[src/rtl/fir_pkg.sv]
// rtl/fir_pkg.sv - shared tap count, default coefficients, FSM encoding and saturation limits
package fir_pkg;

  localparam int NUM_TAPS = 19;

  // Symmetric low-pass prototype; centre tap at index 9.
  localparam logic signed [15:0] DEFAULT_COEFS [NUM_TAPS] = '{
    16'sd26,    16'sd270,   16'sd963,   16'sd2424,  16'sd4869,
    16'sd8259,  16'sd12194, 16'sd15948, 16'sd18666, 16'sd19660,
    16'sd18666, 16'sd15948, 16'sd12194, 16'sd8259,  16'sd4869,
    16'sd2424,  16'sd963,   16'sd270,   16'sd26
  };

  typedef enum logic [1:0] {
    ST_IDLE = 2'd0,
    ST_MAC  = 2'd1,
    ST_OUT  = 2'd2
  } state_e;

  // Largest value representable in a signed field of width w.
  function automatic longint sat_max(input int w);
    return (longint'(1) <<< (w - 1)) - longint'(1);
  endfunction

  // Smallest value representable in a signed field of width w.
  function automatic longint sat_min(input int w);
    return -(longint'(1) <<< (w - 1));
  endfunction

  // Reset value for tap k; taps beyond the prototype length start at zero.
  function automatic logic signed [15:0] default_coef(input int k);
    if (k >= 0 && k < NUM_TAPS) begin
      return DEFAULT_COEFS[k];
    end
    return '0;
  endfunction

endpackage

[src/rtl/fir_mac_unit.sv]
// rtl/fir_mac_unit.sv - combinational full-precision multiply-accumulate step
module fir_mac_unit #(
  parameter int DATA_W = 16,
  parameter int COEF_W = 16,
  parameter int ACC_W  = 40
) (
  input  logic signed [ACC_W-1:0]  acc_i,
  input  logic signed [DATA_W-1:0] x_i,
  input  logic signed [COEF_W-1:0] coef_i,
  output logic signed [ACC_W-1:0]  sum_o
);

  localparam int PROD_W = DATA_W + COEF_W;

  logic signed [PROD_W-1:0] prod;

  // Exact signed product, sign-extended into the accumulator width.
  always_comb begin
    prod  = x_i * coef_i;
    sum_o = acc_i + {{(ACC_W - PROD_W){prod[PROD_W-1]}}, prod};
  end

endmodule

[src/rtl/fir_mac_sequencer.sv]
// rtl/fir_mac_sequencer.sv - single-MAC time-shared FIR filter with stream in/out
module fir_mac_sequencer #(
  parameter int DATA_W    = 16,
  parameter int COEF_W    = 16,
  parameter int NUM_TAPS  = fir_pkg::NUM_TAPS,
  parameter int ACC_W     = 40,
  parameter int OUT_SHIFT = 15
) (
  input  logic                     aclk,
  input  logic                     aresetn,
  input  logic                     s_axis_data_tvalid,
  input  logic signed [DATA_W-1:0] s_axis_data_tdata,
  output logic                     s_axis_data_tready,
  output logic                     m_axis_data_tvalid,
  output logic signed [DATA_W-1:0] m_axis_data_tdata,
  input  logic                     m_axis_data_tready,
  input  logic                     coef_wr_en,
  input  logic [4:0]               coef_addr,
  input  logic signed [COEF_W-1:0] coef_wdata,
  output logic                     busy
);
  import fir_pkg::*;

  localparam logic [4:0] LAST_TAP  = 5'(NUM_TAPS - 1);
  localparam logic [4:0] TAP_LIMIT = 5'(NUM_TAPS);
  localparam logic signed [ACC_W-1:0] SAT_HI = ACC_W'(sat_max(DATA_W));
  localparam logic signed [ACC_W-1:0] SAT_LO = ACC_W'(sat_min(DATA_W));

  state_e                   state_q, state_d;
  logic [4:0]               tap_q, tap_d;
  logic signed [ACC_W-1:0]  acc_q, acc_d;
  logic signed [DATA_W-1:0] tdata_q, tdata_d;
  logic signed [DATA_W-1:0] x_q    [NUM_TAPS];
  logic signed [COEF_W-1:0] coef_q [NUM_TAPS];
  logic signed [ACC_W-1:0]  mac_sum;
  logic signed [ACC_W-1:0]  shifted;
  logic                     sample_accept;
  logic                     coef_accept;

  function automatic logic signed [DATA_W-1:0] saturate(input logic signed [ACC_W-1:0] v);
    if (v > SAT_HI) return SAT_HI[DATA_W-1:0];
    if (v < SAT_LO) return SAT_LO[DATA_W-1:0];
    return v[DATA_W-1:0];
  endfunction

  fir_mac_unit #(
    .DATA_W (DATA_W),
    .COEF_W (COEF_W),
    .ACC_W  (ACC_W)
  ) u_mac (
    .acc_i  (acc_q),
    .x_i    (x_q[tap_q]),
    .coef_i (coef_q[tap_q]),
    .sum_o  (mac_sum)
  );

  assign s_axis_data_tready = (state_q == ST_IDLE);
  assign m_axis_data_tvalid = (state_q == ST_OUT);
  assign m_axis_data_tdata  = tdata_q;
  assign busy               = (state_q != ST_IDLE);
  assign sample_accept      = (state_q == ST_IDLE) && s_axis_data_tvalid;
  assign coef_accept        = (state_q == ST_IDLE) && coef_wr_en && (coef_addr < TAP_LIMIT);
  assign shifted            = mac_sum >>> OUT_SHIFT;

  // Next-state: one tap per MAC cycle; result is latched on the final tap as OUT is entered.
  always_comb begin
    state_d = state_q;
    tap_d   = tap_q;
    acc_d   = acc_q;
    tdata_d = tdata_q;
    case (state_q)
      ST_IDLE: begin
        if (sample_accept) begin
          state_d = ST_MAC;
          tap_d   = '0;
          acc_d   = '0;
        end
      end
      ST_MAC: begin
        acc_d = mac_sum;
        if (tap_q == LAST_TAP) begin
          state_d = ST_OUT;
          tap_d   = '0;
          tdata_d = saturate(shifted);
        end else begin
          tap_d = tap_q + 5'd1;
        end
      end
      ST_OUT: begin
        if (m_axis_data_tready) begin
          state_d = ST_IDLE;
        end
      end
      default: state_d = ST_IDLE;
    endcase
  end

  // Control and accumulator registers.
  always_ff @(posedge aclk or negedge aresetn) begin
    if (!aresetn) begin
      state_q <= ST_IDLE;
      tap_q   <= '0;
      acc_q   <= '0;
      tdata_q <= '0;
    end else begin
      state_q <= state_d;
      tap_q   <= tap_d;
      acc_q   <= acc_d;
      tdata_q <= tdata_d;
    end
  end

  // Sample delay line; shifts only when a new sample is accepted.
  always_ff @(posedge aclk or negedge aresetn) begin
    if (!aresetn) begin
      for (int k = 0; k < NUM_TAPS; k++) x_q[k] <= '0;
    end else if (sample_accept) begin
      x_q[0] <= s_axis_data_tdata;
      for (int k = 1; k < NUM_TAPS; k++) x_q[k] <= x_q[k-1];
    end
  end

  // Coefficient store; writable only while idle so a running sum never sees a mixed set.
  always_ff @(posedge aclk or negedge aresetn) begin
    if (!aresetn) begin
      for (int k = 0; k < NUM_TAPS; k++) coef_q[k] <= COEF_W'(default_coef(k));
    end else if (coef_accept) begin
      coef_q[coef_addr] <= coef_wdata;
    end
  end

endmodule

[config.mk]
export PLATFORM = ihp-sg13g2
export DESIGN_NAME = fir_mac_sequencer
export DESIGN_NICKNAME = d
export VERILOG_FILES = /design/src/rtl/fir_pkg.sv /design/src/rtl/fir_mac_unit.sv /design/src/rtl/fir_mac_sequencer.sv
export SDC_FILE = /design/constraint.sdc
export NUM_CORES = 2
export LEC_CHECK = 0
export BUFFER_PORTS_ARGS = -buffer_cell sg13g2_buf_4
export CORE_MARGIN = 20
export CORE_UTILIZATION = 59
export DETAILED_ROUTE_END_ITERATION = 10
export GPL_TIMING_DRIVEN = 0
export PLACE_DENSITY = 0.83
export RECOVER_POWER = 100
export SYNTH_ARGS = -nofsm -noshare
export SYNTH_HDL_FRONTEND = slang
export SYNTH_SLANG_ARGS = --single-unit
[constraint.sdc]
create_clock -name aclk -period 8.4 [get_ports aclk]
set_clock_uncertainty 0.05 [all_clocks]
set_input_delay 2.1 -clock aclk [delete_from_list [all_inputs] [get_ports aclk]]
set_output_delay 2.1 -clock aclk [all_outputs]
set_load 0.02 [all_outputs]
* Word level (Yosys, flattened, before mapping) *
Cells that the tools add are included.
Widths: inputs -> output; s select.

word-level totals
  flip-flop bits (word level) = 671
  logic and storage cells = 98

operators by class
  add/sub/neg operators = 2
  $mul = 1
  order comparisons = 6
  equality and inequality tests = 6
  multiplexer cells = 29
  bitwise logic cells = 2
  reductions and logical operators = 10

operators with widths
  operator              count
  $bwmux 304            1
  $bmux 16 s5           2
  $mux 16               9
  $demux 16 s5          1
  $pmux 40 s2           1
  $add 40x40->40        1
  $mux 40               1
  $mul 16x16->32        1
  $gt 25x16->1 const B  1
  $lt 25x16->1 const B  1
  $ge 6x6->1 const B    2
  $not 5->6             2
  $mux 5                2
  $pmux 5 s2            1
  $mux 1                7
  $lt 6x1->1 const B    1
  $mux 2                3
  $pmux 2 s3            1
  $add 5x1->5 const B   1
  $eq 5x5->1 const B    1
  $lt 5x5->1 const B    1
  $logic_and 1x1->1     4
  $ne 2x1->1 const B    2
  $reduce_and 2->1      2
  other kinds (6)       7

* Logic depth before layout (Yosys ltp) *
  depth after elaboration = 15
  mapped depth = 62
  mapped depth without buffers = 43

* By module *
From an unflattened synthesis, not the netlist that was laid out.

unflattened totals
  cells, all modules = 5220
  area, all modules = 84004.8 sq um

modules (own cells, without submodules)
  module             instances  cells an instance  area an instance (sq um)
  fir_mac_sequencer  1          2472               55972.8
  fir_mac_unit       1          2748               28032.1

* Least setup slack after synthesis *
Ideal clock, no wire load.

  path kind = reg2reg
  start point = register tap_q[1]
  end point = register tdata_q[5] (netlist: m_axis_data_tdata[5])
  setup time = 0.126 ns
  arrival = 6.346 ns
  required time = 8.224 ns
  slack = 1.878 ns
  cell stages (with the launch flop) = 56
  period minus slack after synthesis = 6.522 ns
  cells stage by stage = dfrbpq_1 buf_16 buf_8 buf_8 mux2_1 mux4_1 and2_1 or4_1 buf_2 a221oi_1 mux2_1 or2_1 buf_2 o21ai_1 buf_4 a221oi_1 xnor2_1 xnor2_1 [20 not listed] nor3_1 o21ai_1 a21o_1 a21o_1 a221oi_1 buf_2 o21ai_1 a21o_1 buf_4 a21oi_2 mux2_1 xnor2_1 nand4_1 nor4_2 buf_8 buf_16 o21ai_1 a22oi_1

on the way
  word-level cells in the longest chain between the ends = 13
  elaborated cells between the ends (all ways) = 23
  those cells by class = add/sub: 1; mul: 1; order compare: 2; eq/ne: 1; mux: 16; bitwise: 1; reduce/logical: 1

ends and longest elaborated chain
  what                                            RTL line                                          RTL
  start, declared                                 fir_mac_sequencer.sv:30                           logic [4:0] tap_q, tap_d;
  start signal, assigned                          fir_mac_sequencer.sv:107                          tap_q <= tap_d;
  $not 5->6 (not written as such)                 fir_mac_sequencer.sv:52, fir_mac_sequencer.sv:53
  $bmux 16 s5, on equally long branches           fir_mac_sequencer.sv:52, fir_mac_sequencer.sv:53
  $mux 16, on equally long branches (2 in a row)  fir_mac_sequencer.sv:52, fir_mac_sequencer.sv:53
  $mul 16x16->32                                  fir_mac_unit.sv:19                                prod = x_i * coef_i;
  $add 40x40->40                                  fir_mac_unit.sv:20                                sum_o = acc_i + {{(ACC_W - PROD_W){prod[PROD_W-1]}}, prod};
  $lt 25x16->1                                    fir_mac_sequencer.sv:42                           if (v < SAT_LO) return SAT_LO[DATA_W-1:0];
  $mux 1 (2 in a row)                             fir_mac_sequencer.sv:42
  $mux 1                                          fir_mac_sequencer.sv:81                           if (tap_q == LAST_TAP) begin
  $mux 1                                          fir_mac_sequencer.sv:71                           case (state_q)
  $mux 16                                         fir_mac_sequencer.sv:43                           return v[DATA_W-1:0];
  $mux 16                                         fir_mac_sequencer.sv:42
  end signal, assigned                            fir_mac_sequencer.sv:109                          tdata_q <= tdata_d;
  end, declared                                   fir_mac_sequencer.sv:32                           logic signed [DATA_W-1:0] tdata_q, tdata_d;

Parallel ways exist; a longest one is shown, timed or not. The select of a mux whose other input is x is not followed.
A chain may end at the register's enable or synchronous reset.

* Worst setup path in the final report *
  start point = register tap_q[0]
  end point = register tdata_q[14] (netlist: m_axis_data_tdata[14])

Same word-level chain as after synthesis.

==> impl_results.md <==
- Crit path arrival time: about 8.5 ns
- CTS buffer count: ~100
- Worst setup SP type: flip-flop
- Worst Path Required: 8.57 ns
- Synth area leader: dfrbpq_1
- Clock transition at the registers of the reported paths: about 0.03 ns
- Failing checks: fanout limit
- Status: finished with violations
- Initial Util: 0.597
- Warnings, synthesis: 1
- P&R area growth vs syn: 15.6%
- Final setup margin: between 0.07 and 0.08 ns
- Slew @ Worst Pin: 0.521 ns
- Max cap viols: 0
- Number of global-route vias before repair: 45900
- Compound-Gate Fraction of Synth Area: 0.134
- Die Width: roughly 430 um
- Hold_ws: about 0.23 ns
- Cells after synthesis: slightly below 6000
- Crit Path Max Fanout: 8
- Post-Syn Area: 91300 sq um
- First-pass detailed-route iteration total: 6
- Fin. max-slew vios: 0
- Critical path class: flip-flop to flip-flop
- Remaining antenna violation count: 0
- Seq/Total Area, Yosys: 0.360
- CTS Sinks: approximately 670
- Fin crit share: 0.991
- Critical Path Most Common Cell: buf_16
- Hold Crit Class: flip-flop to flip-flop
- Die footprint: 188000 sq um
- Total grt overflow: 0
- Die height: about 430 um
- Synth Net Count: 5877
- Via count: ~52000
- Pins over their fanout limit: 1
- N_taps: 0
- Slowest stage delay, CP: around 0.47 ns
- Global-route wire length before repair: ~370000 um
- Mux cell area share after synthesis: 0.159
- Clk Latency, worst-skew pair: around 0.36 ns
- Total Wirelength: ~280000 um
- CP Capture Type: flip-flop
- Largest net degree at the start of global routing: 17
- # DRC: 0
- Boundary pin count: 61
- CTS tree: done
- H-tree levels: 4
- Fraction of layout instances using a drive strength above 1: 0.117
- Number of synthesized register bits: roughly 670
- Yosys top cell area share: 0.360
- Xor/xnor share of the synthesized area: 0.0834
- CP max stage cell: a221oi_1
- Worst slack, placed: -3.30 ns
- Fin crit period: 8.32 ns
- Simple-gate portion of the synthesized area: 0.180
- Antenna violations before repair: 0
- Root buffer selected by CTS: buf_16
- Dpl hpwl: 192000 um
- Layout Utilization: 0.690
- RSZ-0062 raised after global routing: true
- Total GRT Usage: 0.171
- Final Hold Viols: 0
- Clock Path Buffers: 3
- Cts hold-fix bufs: 0
- # nets final: around 6800
- Port bufs: 40
- ANT cells: 0
- Avg WL per Cell: between 40 and 50 um
- Fmax: 0.120 GHz
- Main flop type after synthesis: dfrbpq_1
- Core area: 153000 sq um
- Initial DRC count: approximately 5700
- Slew Limit Headroom: 0.792
- Synth area leaders: dfrbpq_1 (36%), mux2_1 (14%), xnor2_1 (6.4%)
- GPL Wtd Cong: around 0.53
- Distinct cells, synth: 41
- Num rows: ~100
- Final setup fails: 0
- Vias/cell: between 7 and 8
- Largest family of logic cells by synthesized area: simple AND/OR/NAND/NOR gates
- Syn_area_per_cell: between 15 and 20 sq um
## worst max-delay path, delay by kind of cell, from the launching register on
kind	cells	cell delay [ns]
xor gates and xnor gates	3	0.41
buffers and inverters	24	2.33
AOI/OAI and AO/OA	23	3.33
muxes	2	0.44
and+or+nand+nor	14	1.39
DFF	1	0.19
## cell families after synthesis
logic type / after synthesis
xor gates and xnor gates: 525
DFF: 671
and+or+nand+nor: 1898
muxes: 743
AOI/OAI and AO/OA: 1195
buffers and inverters: 803
## synth_stat cells, types with 75 or more instances
cell        n
nor2b_1    78
dfrbpq_1  671
nand2b_1  123
nand3_1   124
a21o_1    128
nand2_1   547
buf_4      75
a22oi_1   124
buf_1     387
nand4_1    75
mux2_1    690
xnor2_1   401
a221oi_1  109
inv_1     146
a21oi_1   275
nor2_1    463
buf_2     123
and2_1    116
or2_1      86
o21ai_1   544
xor2_1    124
## cell type report
class	count	area (sq um)
timing repair buffer	804	8170
inverter	148	829
fill	6529	47500
clock inverter	1	5.44
clock buffer	113	5130
sequential	671	32900
multi-input combinational	4361	51300
buffer	641	7320
## final timing paths
path                       slack (ns)                    end  cells past startpoint   startpoint
setup / recovery                 0.08  m_axis_data_tdata[14]                     66     tap_q[0]
hold / removal                   0.23            coef_q[233]                      2  coef_q[233]
setup reg to reg                 0.08  m_axis_data_tdata[14]                     66     tap_q[0]
hold reg to reg                  0.23            coef_q[233]                      2  coef_q[233]
max in group asynchronous        4.54   m_axis_data_tdata[1]                      7      aresetn
min in group asynchronous        2.60               x_q[119]                      4      aresetn
## registers in the layout, summed over array words and instances (netlist names)
| register | cells |
|---|---|
| acc_q | 40 |
| coef_q | 304 |
| m_axis_data_tdata | 16 |
| state_q | 2 |
| tap_q | 5 |
| x_q | 304 |
## through the flow
stage	std cells	instance area (sq um)	TNS (ns)
detailed placement	6290	94900	-83.66
global placement	5875	91900	0
floorplan	5835	91300	0
CTS	6574	102000	-0.000123
global route	6739	106000	-5.15
finish	6739	106000	0
## timing repair
item                       CTS  global route
resized for setup          226           229
setup buffers              176           193
pin swaps                  121           239
setup endpoints to repair   40            27
## routing by layer
layer | share of wire | global-route usage | vias up | wire length [um]
Metal1 | - | - | 22500 | -
Metal2 | 0.43 | 0.399 | 24300 | 118000
Metal3 | 0.38 | 0.241 | 4731 | 105000
Metal4 | 0.19 | 0.0648 | 279 | 52700
Metal5 | 0.0093 | 0.000520 | - | 2590
## cells in the final DEF, fill, tap and decap left out, drive strengths merged, types with 41 or more instances in the layout
cell type | Yosys | final
nand3 | 124 | 124
or2 | 86 | 86
mux2 | 692 | 692
a221oi | 109 | 109
nand2b | 128 | 128
a22oi | 124 | 124
nand4 | 75 | 75
and3 | 48 | 48
xnor2 | 401 | 401
buf | 655 | 1558
nand2 | 550 | 550
nor2 | 476 | 476
o21ai | 544 | 544
dfrbpq | 671 | 671
nor2b | 79 | 79
nor3 | 76 | 76
and2 | 116 | 116
mux4 | 51 | 51
inv | 148 | 149
or3 | 41 | 41
a21oi | 290 | 290
xor2 | 124 | 124
a21o | 128 | 128
Power is left out: the tool's default activity adds up to more than one toggle a clock period on the data nets, which glitch-free logic cannot reach.
